## src/rtl/adc_sample_sequencer.sv

```systemverilog
// Periodic MCP3002-style SPI ADC sequencer: sample-period tick, frame FSM with
// registered SPI pins, one-cycle sample strobe and a dropped-tick overrun pulse.
module adc_sample_sequencer #(
    parameter int CLK_DIV       = 4,
    parameter int SAMPLE_PERIOD = 1000,
    parameter int DATA_BITS     = 10
) (
    input  logic                 clk,
    input  logic                 reset,
    input  logic                 enable,
    input  logic                 channel,
    input  logic                 dinAdc,
    output logic                 sclkAdc,
    output logic                 doutAdc,
    output logic                 ncsAdc,
    output logic [DATA_BITS-1:0] sample,
    output logic                 sample_valid,
    output logic                 overrun
);

    localparam int FRAME = 5 + DATA_BITS;
    localparam int PW    = (SAMPLE_PERIOD > 1) ? $clog2(SAMPLE_PERIOD) : 1;
    localparam int DW    = (CLK_DIV > 1) ? $clog2(CLK_DIV) : 1;
    localparam int BW    = $clog2(FRAME + 1);

    localparam logic [PW-1:0] PERIOD_LAST = PW'(SAMPLE_PERIOD - 1);
    localparam logic [DW-1:0] DIV_LAST    = DW'(CLK_DIV - 1);
    localparam logic [BW-1:0] BIT_LAST    = BW'(FRAME - 1);
    localparam logic [BW-1:0] FIRST_DATA  = BW'(5);

    typedef enum logic [1:0] {
        IDLE  = 2'd0,
        SETUP = 2'd1,
        SHIFT = 2'd2,
        DONE  = 2'd3
    } state_t;

    state_t                state_q, state_n;
    logic [PW-1:0]         period_cnt;
    logic                  tick;
    logic [DW-1:0]         div_q, div_n;
    logic                  div_last;
    logic [BW-1:0]         bit_q, bit_n, bit_inc;
    logic                  chan_q, chan_n;
    logic [DATA_BITS-1:0]  shreg_q, shreg_n;
    logic                  sclk_n, dout_n, ncs_n;
    logic [DATA_BITS-1:0]  sample_n;
    logic                  valid_n, ovr_n;

    // Command word b0..b3 = start, single-ended, channel, MSB-first; b4 and data bits drive 0.
    function automatic logic cmd_bit(input logic [BW-1:0] b, input logic ch);
        case (int'(b))
            0, 1, 3: cmd_bit = 1'b1;
            2:       cmd_bit = ch;
            default: cmd_bit = 1'b0;
        endcase
    endfunction

    always_ff @(posedge clk or posedge reset) begin
        if (reset) begin
            period_cnt <= '0;
        end else if (!enable || period_cnt == PERIOD_LAST) begin
            period_cnt <= '0;
        end else begin
            period_cnt <= period_cnt + 1'b1;
        end
    end

    assign tick     = enable && (period_cnt == PERIOD_LAST);
    assign div_last = (div_q == DIV_LAST);
    assign bit_inc  = bit_q + 1'b1;

    always_comb begin
        state_n  = state_q;
        div_n    = div_q;
        bit_n    = bit_q;
        chan_n   = chan_q;
        shreg_n  = shreg_q;
        sclk_n   = sclkAdc;
        dout_n   = doutAdc;
        ncs_n    = ncsAdc;
        sample_n = sample;
        valid_n  = 1'b0;
        ovr_n    = tick && (state_q != IDLE);

        case (state_q)
            IDLE: begin
                ncs_n  = 1'b1;
                sclk_n = 1'b0;
                dout_n = 1'b0;
                if (tick) begin
                    state_n = SETUP;
                    chan_n  = channel;
                    div_n   = '0;
                    bit_n   = '0;
                    ncs_n   = 1'b0;
                    dout_n  = cmd_bit('0, channel);
                end
            end
            SETUP: begin
                // Last SETUP cycle doubles as the low phase ahead of bit 0.
                if (div_last) begin
                    state_n = SHIFT;
                    div_n   = '0;
                    sclk_n  = 1'b1;
                end else begin
                    div_n = div_q + 1'b1;
                end
            end
            SHIFT: begin
                if (!div_last) begin
                    div_n = div_q + 1'b1;
                end else if (sclkAdc) begin
                    sclk_n = 1'b0;
                    div_n  = '0;
                    dout_n = cmd_bit(bit_inc, chan_q);
                end else if (bit_q == BIT_LAST) begin
                    state_n  = DONE;
                    div_n    = '0;
                    ncs_n    = 1'b1;
                    dout_n   = 1'b0;
                    sample_n = shreg_q;
                    valid_n  = 1'b1;
                end else begin
                    // Rising edge of bit b+1: capture what the ADC presents for it.
                    sclk_n = 1'b1;
                    div_n  = '0;
                    bit_n  = bit_inc;
                    if (bit_inc >= FIRST_DATA) begin
                        shreg_n = {shreg_q[DATA_BITS-2:0], dinAdc};
                    end
                end
            end
            DONE: begin
                if (div_last) begin
                    state_n = IDLE;
                end else begin
                    div_n = div_q + 1'b1;
                end
            end
            default: state_n = IDLE;
        endcase
    end

    always_ff @(posedge clk or posedge reset) begin
        if (reset) begin
            state_q      <= IDLE;
            div_q        <= '0;
            bit_q        <= '0;
            chan_q       <= 1'b0;
            shreg_q      <= '0;
            sclkAdc      <= 1'b0;
            doutAdc      <= 1'b0;
            ncsAdc       <= 1'b1;
            sample       <= '0;
            sample_valid <= 1'b0;
            overrun      <= 1'b0;
        end else begin
            state_q      <= state_n;
            div_q        <= div_n;
            bit_q        <= bit_n;
            chan_q       <= chan_n;
            shreg_q      <= shreg_n;
            sclkAdc      <= sclk_n;
            doutAdc      <= dout_n;
            ncsAdc       <= ncs_n;
            sample       <= sample_n;
            sample_valid <= valid_n;
            overrun      <= ovr_n;
        end
    end

endmodule

```

## config.mk

```make
export PLATFORM = asap7
export DESIGN_NAME = adc_sample_sequencer
export DESIGN_NICKNAME = d
export VERILOG_FILES = /design/src/rtl/adc_sample_sequencer.sv
export SDC_FILE = /design/constraint.sdc
export NUM_CORES = 1
export LEC_CHECK = 0
export BUFFER_PORTS_ARGS = -buffer_cell BUFx4_ASAP7_75t_R
export CAP_MARGIN = 20
export CORE_ASPECT_RATIO = 1.5
export CORE_UTILIZATION = 41
export CORNER = WC
export CTS_CLUSTER_SIZE = 28
export DETAILED_ROUTE_END_ITERATION = 8
export PLACE_DENSITY = 0.67
export SETUP_SLACK_MARGIN = 20.0
export SYNTH_ARGS = -nofsm -noshare
export SYNTH_HDL_FRONTEND = slang
export SYNTH_SLANG_ARGS = --single-unit
```

## constraint.sdc

```tcl
# times in ps, capacitances in fF
create_clock -name clk -period 520 [get_ports clk]
set_clock_uncertainty 5 [all_clocks]
set_input_delay 104 -clock clk [delete_from_list [all_inputs] [get_ports clk]]
set_output_delay 104 -clock clk [all_outputs]
set_load 2 [all_outputs]
```

Yosys cells after proc, flatten, opt, wreduce, memory -nomap -nowiden. Cells that the tools add are included.

Flip-flop bits (word level): 44. Input bits: 5. Output and inout port bits: 15.

$add $sub $neg: 3. $lt $le $gt $ge: 1. Equal/unequal tests: 18. Mux-type cells: 37. Bitwise gates (word level): 2. Reduce and logical (&&, ||, !) cells: 20.

Operator list (number): 2-to-1 mux 2 bit (9); 2-to-1 mux 1 bit (16); 2-to-1 mux 4 bit (4); inequality test 2 bit, second input constant (8); adder 10 x 1 -> 10 bit, second input constant (1); == test 10 bit, second input constant (1); 2-to-1 mux 10 bit (1); AND reduction 5 bit (2); == test 4 x 2 -> 1 bit, second input constant (2); one-hot mux 2 bit (4 select lines) (1); one-hot mux 4 bit (2 select lines) (1); AND reduction 4 bit (2); == test 2 bit, second input constant (3); one-hot mux 1 bit (2 select lines) (3); one-hot mux 2 bit (3 select lines) (1); AND reduction 3 bit (2); AND reduction 6 bit (1); adder 4 x 1 -> 4 bit, second input constant (1); == test 4 x 1 -> 1 bit, second input constant (1); == test 4 bit, second input constant (1); >= comparator 4 x 3 -> 1 bit, second input constant (1); zero test 4 bit (1); AND reduction 2 bit (2); nonzero test 2 bit (2); 12 further kinds (14).

Depth between registers and ports, before layout. Gate-level depths: netlist of the first run.

Word-level depth: 7. Depth in mapped cells: 7. Mapped depth without buffers: 6.

Worst setup path after synthesis of the first run. No wires, ideal clock.

Path kind: reg2reg. Start: register period_cnt[3]. End: register period_cnt[9]. Library setup time: 33.2 ps. Data arrival time: 401.2 ps. Data required time: 481.8 ps. Setup slack: 80.6 ps. Cell stages (with the launch flop): 6. Path buffers: 0. Clock period less this slack: 439.4 ps. Cells stage by stage: DFFASRHQNx1 OR5x2 OR3x1 OR3x1 XOR2x2 AND2x4.

Cells in the longest elaborated chain, start to end: 3. Elaborated cells on any way between the ends: 4. Classes of those cells: add/sub: 1; eq/ne: 1; mux: 1; reduce/logical: 1.

RTL lines: start: declaration (line 39) `logic [PW-1:0] period_cnt;`; start signal: assignment (line 65) `period_cnt <= period_cnt + 1'b1;`; parallel branches: the longest is 2 deep, another holds adder 10 x 1 -> 10 bit; 2-to-1 mux 10 bit (*) (line 62) `end else if (!enable || period_cnt == PERIOD_LAST) begin`.

Every way passes the cells marked *. A chain may end at the register's enable or synchronous reset.

Worst setup path after layout of the first run. Ends and elaborated chain as after synthesis.

==> results of run 1 <==
[flip-flops by register name, indices dropped and copies added, names as in the netlist]
signal / flops
doutAdc: 1
state_q: 2
ncsAdc: 1
overrun: 1
sample: 10
bit_q: 4
chan_q: 1
sclkAdc: 1
period_cnt: 10
sample_valid: 1
div_q: 2
shreg_q: 10
[power by group]
group	switching [mW]	total [mW]	internal (mW)
logic	0.00419	0.00648	0.00195
clock network	0.0282	0.0445	0.0162
registers	0.000623	0.0479	0.0472
total	0.0331	0.0989	0.0654
[kinds of logic after synthesis]
kind of cell              after synthesis
and+or+nand+nor                        84
xor gates and xnor gates                3
DFF                                    44
AOI/OAI and AO/OA                      47
buffers and inverters                  38
other                                   1
[routing by layer]
layer | track usage | vias to the layer above | wire, µm
M3 | 0.141 | 72 | 305
M5 | 0.0194 | 0 | 13
M7 | 0 | - | 0
M6 | 0 | 0 | 0
M1 | - | 818 | -
M2 | 0.0977 | 1176 | 182
M4 | 0.0207 | 15 | 29
[through the flow]
step / instance area (µm²) / hold slack [ps] / worst slack [ps] / power (mW)
2_1_floorplan: 34.4 / 79.5 / 80.6 / 0.0543
3_3_place_gp: 38.6 / 82.3 / 72.5 / 0.0559
3_5_place_dp: 38.6 / 83.7 / 68.3 / 0.0559
4_1_cts: 39.4 / 48.1 / 61.8 / 0.0996
5_1_grt: 39.4 / 45.1 / 56.9 / 0.103
6_report: 39.4 / 49.8 / 62.2 / 0.0989
[cell usage in the layout, fill, tap and decap left out, types with 2 or more instances in the layout]
master / n
DFFASRHQNx1: 44
TIEHIx1: 44
INVx1: 25
BUFx4: 24
NAND2x1: 23
AND3x1: 22
AOI21x1: 14
OA21x2: 14
NOR2x1: 9
OR3x1: 8
BUFx2: 8
AO21x1: 6
AND2x2: 4
OAI21x1: 4
OR2x2: 4
AND5x1: 3
OR4x1: 3
INVx2: 3
OA211x2: 3
AND4x1: 2
OR2x4: 2
XOR2x2: 2
INVx4: 2
[path summary, 6_finish.rpt]
check | endpoint | slack [ps] | cells after the start
worst min register to register | shreg_q[9] | 82 | 1
worst min-delay path | period_cnt[2] | 50 | 2
max in group asynchronous | shreg_q[7] | 319 | 3
worst max-delay path | period_cnt[9] | 62 | 5
min in group asynchronous | sample[8] | 69 | 2
worst max register to register | period_cnt[9] | 62 | 5
[final cells by class]
class                           count  area share
Clock inverter                      3     0.00703
Clock buffer                        5      0.0130
Multi-Input combinational cell    134       0.347
Tap cell                           80      0.0592
Tie cell                           44      0.0489
Sequential cell                    44       0.423
Timing Repair Buffer               28      0.0677
Inverter                           29      0.0340
==> results.ini, run 1 <==
[status]
outcome=finished, final reports clean

[finish]
drive_gt1_frac=0.258
fillers=414
regArea_um2=16.7
diodes=0
final_core_util=0.504
syn2layout_area_growth_pct=21.1
final_cell_count_no_fill=367
multiInputGateArea_um2=13.7
final_nets=291

[global_route]
grt.total_usage=0.0579
grt_first_pass_wirelength_um=889
first_global_vias=2016
grt_max_degree=31
grt_overflow=0

[synthesis]
yosys_warnings=1
synthDistinctLibCells=36
synthTopCellsByCount=DFFASRHQNx1 (44), INVx1 (26), NAND2x1 (23), AND3x1 (22)
syn_inst=217
synth_compound_area_frac=0.167
synth_top_area_share=0.513
ys_seq_elements=44
ys_async_sr_fraction=1.00
synth_top_area_cell=DFFASRHQNx1
ys_top_cells_by_area=DFFASRHQNx1 (51%), NAND2x1 (6.2%), AND3x1 (5.9%), AOI21x1 (5.0%), OA21x2 (4.4%)
synth_most_common_cell=DFFASRHQNx1
synth-adder-area-share=0
ys.flop_type=DFFASRHQNx1
yosysSeqAreaShare=0.513
synth_xor_area_frac=0.0148
syn_area_um2=32.5
synth_comb_area_leader=simple AND/OR/NAND/NOR gates
synth_area_per_cell_um2=0.150
synthSimpleGateAreaFrac=0.238

[sta]
rsz0062_at_grt=false
tightest_slew_ps=206
fin_crit_ps=458
setup_tns_ps=0
slew_violations=0
max_slew_margin=0.355
finalSetupViolCount=0
fmax_mhz=2180
fin_crit_sh=0.880
hold_violations=0

[worst_setup_path]
critPathCaptureType=register
crit_chain=OR5x2, OR3x1, OR3x1, XOR2x2, AND2x4
worst_path_most_repeated_cell=OR3x1
r2r_start=period_cnt[3]
cpLargestDelayFamily=simple AND/OR/NAND/NOR gates
start_kind=register
path_max_fanout=5
slowest_delay_ps=121
crit_type=reg -> reg
startpoint=period_cnt[3]
cp.required_ps=572
crit_slowest_cell=DFFASRHQNx1
cp.buffers_inverters=0
cp_data_arrival_time_ps=510

[placement]
dp_cells=359
dp_hpwl_um=405
gp_congestion=0.517
io_buffer_count=19

[route]
firstDrtPassIters=5
vias=2081
antenna_left=0
wire_per_inst_um=1.45
dr.first_iter.drc_count=57
routed_wl_um=531
via_per_inst=5.67
drc=0

[clock_network]
path_clk_slew_ps=42
cts_tree=built
cts.repair.resized=0
clkLatencyLatePin_ps=85
cts_root_buf=BUFx4
postCtsSetupBuffers=0
cts_max_level=2
cts_made_buffers=5
clock-sinks=44
cts_hold_buf=0
clock_path_buffers=2

[pwr]
power_density_nw_per_um2=2510
leakage_nw=445
ir_drop_uv=1350

[min_path]
worstHoldStart=enable
hp-class=in -> reg

[die]
start_util=0.416
die-width_um=9.27
ios=20
die_area_um2=120
core_um2=78.1
chipHeight_um=12.9
row_count=40

[run]
max_cap_violations=0

No activity file was read; power rests on OpenSTA's default activity.
==> run 2: changes to the inputs <==
BUFFER_PORTS_ARGS = -buffer_cell BUFx2_ASAP7_75t_R   (was -buffer_cell BUFx4_ASAP7_75t_R)
==> results.ini, run 2 (synthesis gave the netlist of run 1 again) <==
[worst_setup_path]
start_kind=register
crit_type=reg -> reg
rr_endpoint=period_cnt[9]
path_max_fanout=5
cp_data_arrival_time_ps=508
r2r_start=period_cnt[3]
crit_end=period_cnt[9]
critPathCaptureType=register
cp.required_ps=570
startpoint=period_cnt[3]
r2r_setup_slack_ps=62
ff2ff_path_depth=5

[route]
vias=2096
firstDrtPassIters=2
drc=0
routed_wl_um=523
antenna_left=0
dr.first_iter.drc_count=54
via_per_inst=5.74
wire_per_inst_um=1.43

[die]
start_util=0.416
chipHeight_um=12.9
die_area_um2=120
row_count=40
core_um2=78.1
ios=20
die-width_um=9.27

[clock_network]
path_clk_slew_ps=38
cts_hold_buf=0
cts_tree=built
postCtsSetupBuffers=0
clkLatencyLatePin_ps=82
clock-sinks=44
clock_path_buffers=2
cts_root_buf=BUFx4
cts_made_buffers=5
cts_max_level=2
cts.repair.resized=0

[sta]
setup_ws_ps=62.0
finalSetupViolCount=0
rsz0062_at_grt=false
fmax_mhz=2180
fin_crit_ps=458
slew_violations=0
hold_violations=0
fin_crit_sh=0.881
setup_tns_ps=0
max_slew_margin=0.619
tightest_slew_ps=122

[pwr]
power_density_nw_per_um2=2580
ir_drop_uv=865
leakage_nw=411

[finish]
syn2layout_area_growth_pct=19.0
drive_gt1_frac=0.253
final_core_util=0.496
diodes=0
top_regs=period_cnt x10, sample x10, shreg_q x10
final_nets=289
final_cell_mix=DFFASRHQNx1 (44), TIEHIx1 (44), INVx1 (25), BUFx2 (25), NAND2x1 (23)

[min_path]
hp-class=in -> async

[run]
max_cap_violations=0

[global_route]
grt.total_usage=0.0566
first_global_vias=2040
grt_max_degree=29
grt_overflow=0
grt_first_pass_wirelength_um=879

[placement]
place_ws_ps=69.3
io_buffer_count=19
gp_congestion=0.517
dp_hpwl_um=385

[status]
outcome=finished, final reports clean

==> run 2: changes by cell type in the layout (fill, tap and decap cells not counted) <==
| cell | change |
|---|---|
| BUFx2 | +17 |
| INVx4 | -1 |
| BUFx8 | +1 |
| BUFx6f | -1 |
| BUFx3 | +1 |
| BUFx4 | -19 |
| INVx5 | -1 |
| BUFx5 | +1 |
==> run 2: metrics by stage <==
| stage | hold WS (ps) | instances | instance area (µm²) | power (mW) |
|---|---|---|---|---|
| 2_1_floorplan | 79.5 | 260 | 34.4 | 0.0543 |
| 3_3_place_gp | 82.4 | 357 | 37.9 | 0.0555 |
| 3_5_place_dp | 83.0 | 357 | 37.9 | 0.0556 |
| 4_1_cts | 34.4 | 365 | 38.7 | 0.101 |
| 5_1_grt | 33.3 | 365 | 38.7 | 0.104 |
| 6_report | 35.1 | 365 | 38.7 | 0.0998 |
==> run 2: final cells by class <==
type                    instances  area (µm²)
fillers                       418        39.4
clock inverters                 1      0.0875
flip-flops and latches         44        16.7
tie cells                      44        1.92
inverters                      29        1.34
clock buffers                   7       0.758
well taps                      80        2.33
multi-input cells             134        13.7
repair buffers                 26        1.95
==> run 2: routing by layer <==
layer / track usage / vias to the layer above / wire length, µm
M1: - / 814 / -
M2: 0.106 / 1207 / 192
M3: 0.131 / 61 / 294
M4: 0.0190 / 14 / 25
M5: 0.0180 / 0 / 11
M6: 0 / 0 / 0
M7: 0 / - / 0
==> run 2: power breakdown <==
part / total, mW / internal (mW) / leakage, nW / switching, mW
Sequential: 0.0480 / 0.0472 / 88.4 / 0.000624
Combinational: 0.00611 / 0.00167 / 309 / 0.00413
Clock: 0.0458 / 0.0209 / 13.9 / 0.0249
==> run 2: worst min-delay path by stage <==
stage                     from            end  slack (ps)  cells past startpoint
floorplan           shreg_q[9]     shreg_q[9]          80                      1
global placement    shreg_q[9]     shreg_q[9]          82                      1
detailed placement  shreg_q[9]     shreg_q[9]          83                      1
CTS                      reset  period_cnt[8]          34                      2
global route             reset  period_cnt[8]          33                      2
finish                   reset  period_cnt[8]          35                      2
==> run 2: critical path: stages, from the launching register on <==
cell         delay (ps)
DFFASRHQNx1         121
OR5x2               105
OR3x1                64
OR3x1                56
XOR2x2               54
AND2x4               26
==> run 3: changes to the inputs <==
BUFFER_PORTS_ARGS = not set   (was -buffer_cell BUFx2_ASAP7_75t_R)
DONT_BUFFER_PORTS = 1   (was not set)
PLACE_DENSITY = 0.65   (was 0.67)
SETUP_SLACK_MARGIN = not set   (was 20.0)
==> results.ini, run 3 (synthesis gave the netlist of run 1 again) <==
[route]
dr.first_iter.drc_count=79
vias=1996
routed_wl_um=500
firstDrtPassIters=2
drc=0
via_per_inst=5.80
antenna_left=0
wire_per_inst_um=1.45

[pwr]
ir_drop_uv=1190
leakage_nw=374
p_total_mw=0.107
power_density_nw_per_um2=2850

[placement]
io_buffer_count=0
place_area_um2=36.3
gp_congestion=0.519
dp_hpwl_um=385

[die]
die-width_um=9.27
start_util=0.416
row_count=40
core_um2=78.1
die_area_um2=120
ios=20
chipHeight_um=12.9

[sta]
slew_violations=0
rsz0062_at_grt=false
max_slew_margin=0.574
fin_crit_sh=0.874
finalSetupViolCount=0
fin_crit_ps=455
setup_tns_ps=0
hold-worst-slack_ps=9.66
fmax_mhz=2200
hold_violations=0
tightest_slew_ps=136

[run]
max_cap_violations=0

[worst_setup_path]
crit_type=reg -> reg
slowest_delay_ps=120
crit_chain=OR5x2, OR3x1, OR3x1, XOR2x2, AND2x4
crit_cells=5
path_max_fanout=5
start_kind=register
ff2ff_path_depth=5
crit_slowest_cell=DFFASRHQNx1
cpLargestDelayFamily=simple AND/OR/NAND/NOR gates
cp.buffers_inverters=0
critPathCaptureType=register
cp.required_ps=572
worst_path_most_repeated_cell=OR3x1
cp_data_arrival_time_ps=506

[clock_network]
clock-sinks=44
path_clk_slew_ps=37
cts_max_level=2
cts_made_buffers=5
clkLatencyLatePin_ps=83
cts_root_buf=BUFx4
postCtsSetupBuffers=0
cts.repair.resized=0
cts_tree=built
cts_hold_buf=0
clock_path_buffers=2

[global_route]
grt_overflow=0
grt_first_pass_wirelength_um=842
first_global_vias=1859
grt.total_usage=0.0544
grt_max_degree=26

[status]
outcome=finished, final reports clean

[finish]
fin_area_um2=37.3
diodes=0
regArea_um2=16.7
top_regs=period_cnt x10, sample x10, shreg_q x10
final_nets=268
syn2layout_area_growth_pct=14.7
fillers=418
drive_gt1_frac=0.193
multiInputGateArea_um2=13.7
final_cell_mix=DFFASRHQNx1 (44), TIEHIx1 (44), INVx1 (25)

[min_path]
holdPathStages=1
hp-class=in -> reg

## run 3: cell type report
type / count / area share
timing repair buffer: 5 / 0.0102
clock inverter: 1 / 0.00273
tap: 80 / 0.0625
tie: 44 / 0.0515
sequential: 44 / 0.447
multi-input combinational: 134 / 0.366
clock buffer: 7 / 0.0246
inverter: 29 / 0.0359
## run 3: path summary, 6_finish.rpt
path / startpoint / to / slack (ps)
setup / recovery: period_cnt[3] / period_cnt[9] / 65
hold / removal: enable / period_cnt[2] / 10
setup reg to reg: period_cnt[3] / period_cnt[9] / 65
hold reg to reg: shreg_q[9] / shreg_q[9] / 84
max in group asynchronous: reset / sample_valid / 366
min in group asynchronous: reset / period_cnt[6] / 10
## run 3: stage by stage
stage | util | setup WS (ps) | cells
4_1_cts | 0.478 | 67.1 | 344
3_5_place_dp | 0.465 | 71.4 | 336
2_1_floorplan | - | 80.6 | 260
5_1_grt | 0.478 | 58.8 | 344
3_3_place_gp | 0.465 | 74.9 | 336
6_report | 0.478 | 65.4 | 344
## run 3: where the power goes
part           total, mW  internal (mW)  switching [mW]
Clock             0.0532         0.0272          0.0260
Sequential        0.0479         0.0472        0.000624
Combinational    0.00541        0.00132         0.00383
Total              0.107         0.0757          0.0304
## run 3: routing by layer
layer,wire [µm],vias up,GRT usage
M1,-,772,-
M7,0,-,0
M3,281,69,0.124
M5,12,0,0.0184
M6,0,0,0
M4,28,13,0.0129
M2,178,1142,0.107
## run 3: worst register-to-register path: cells and delay by family (launching register included)
kind	cells	stage delay, ps
AND/OR/NAND/NOR	4	251
flip-flops	1	120
XOR/XNOR	1	54
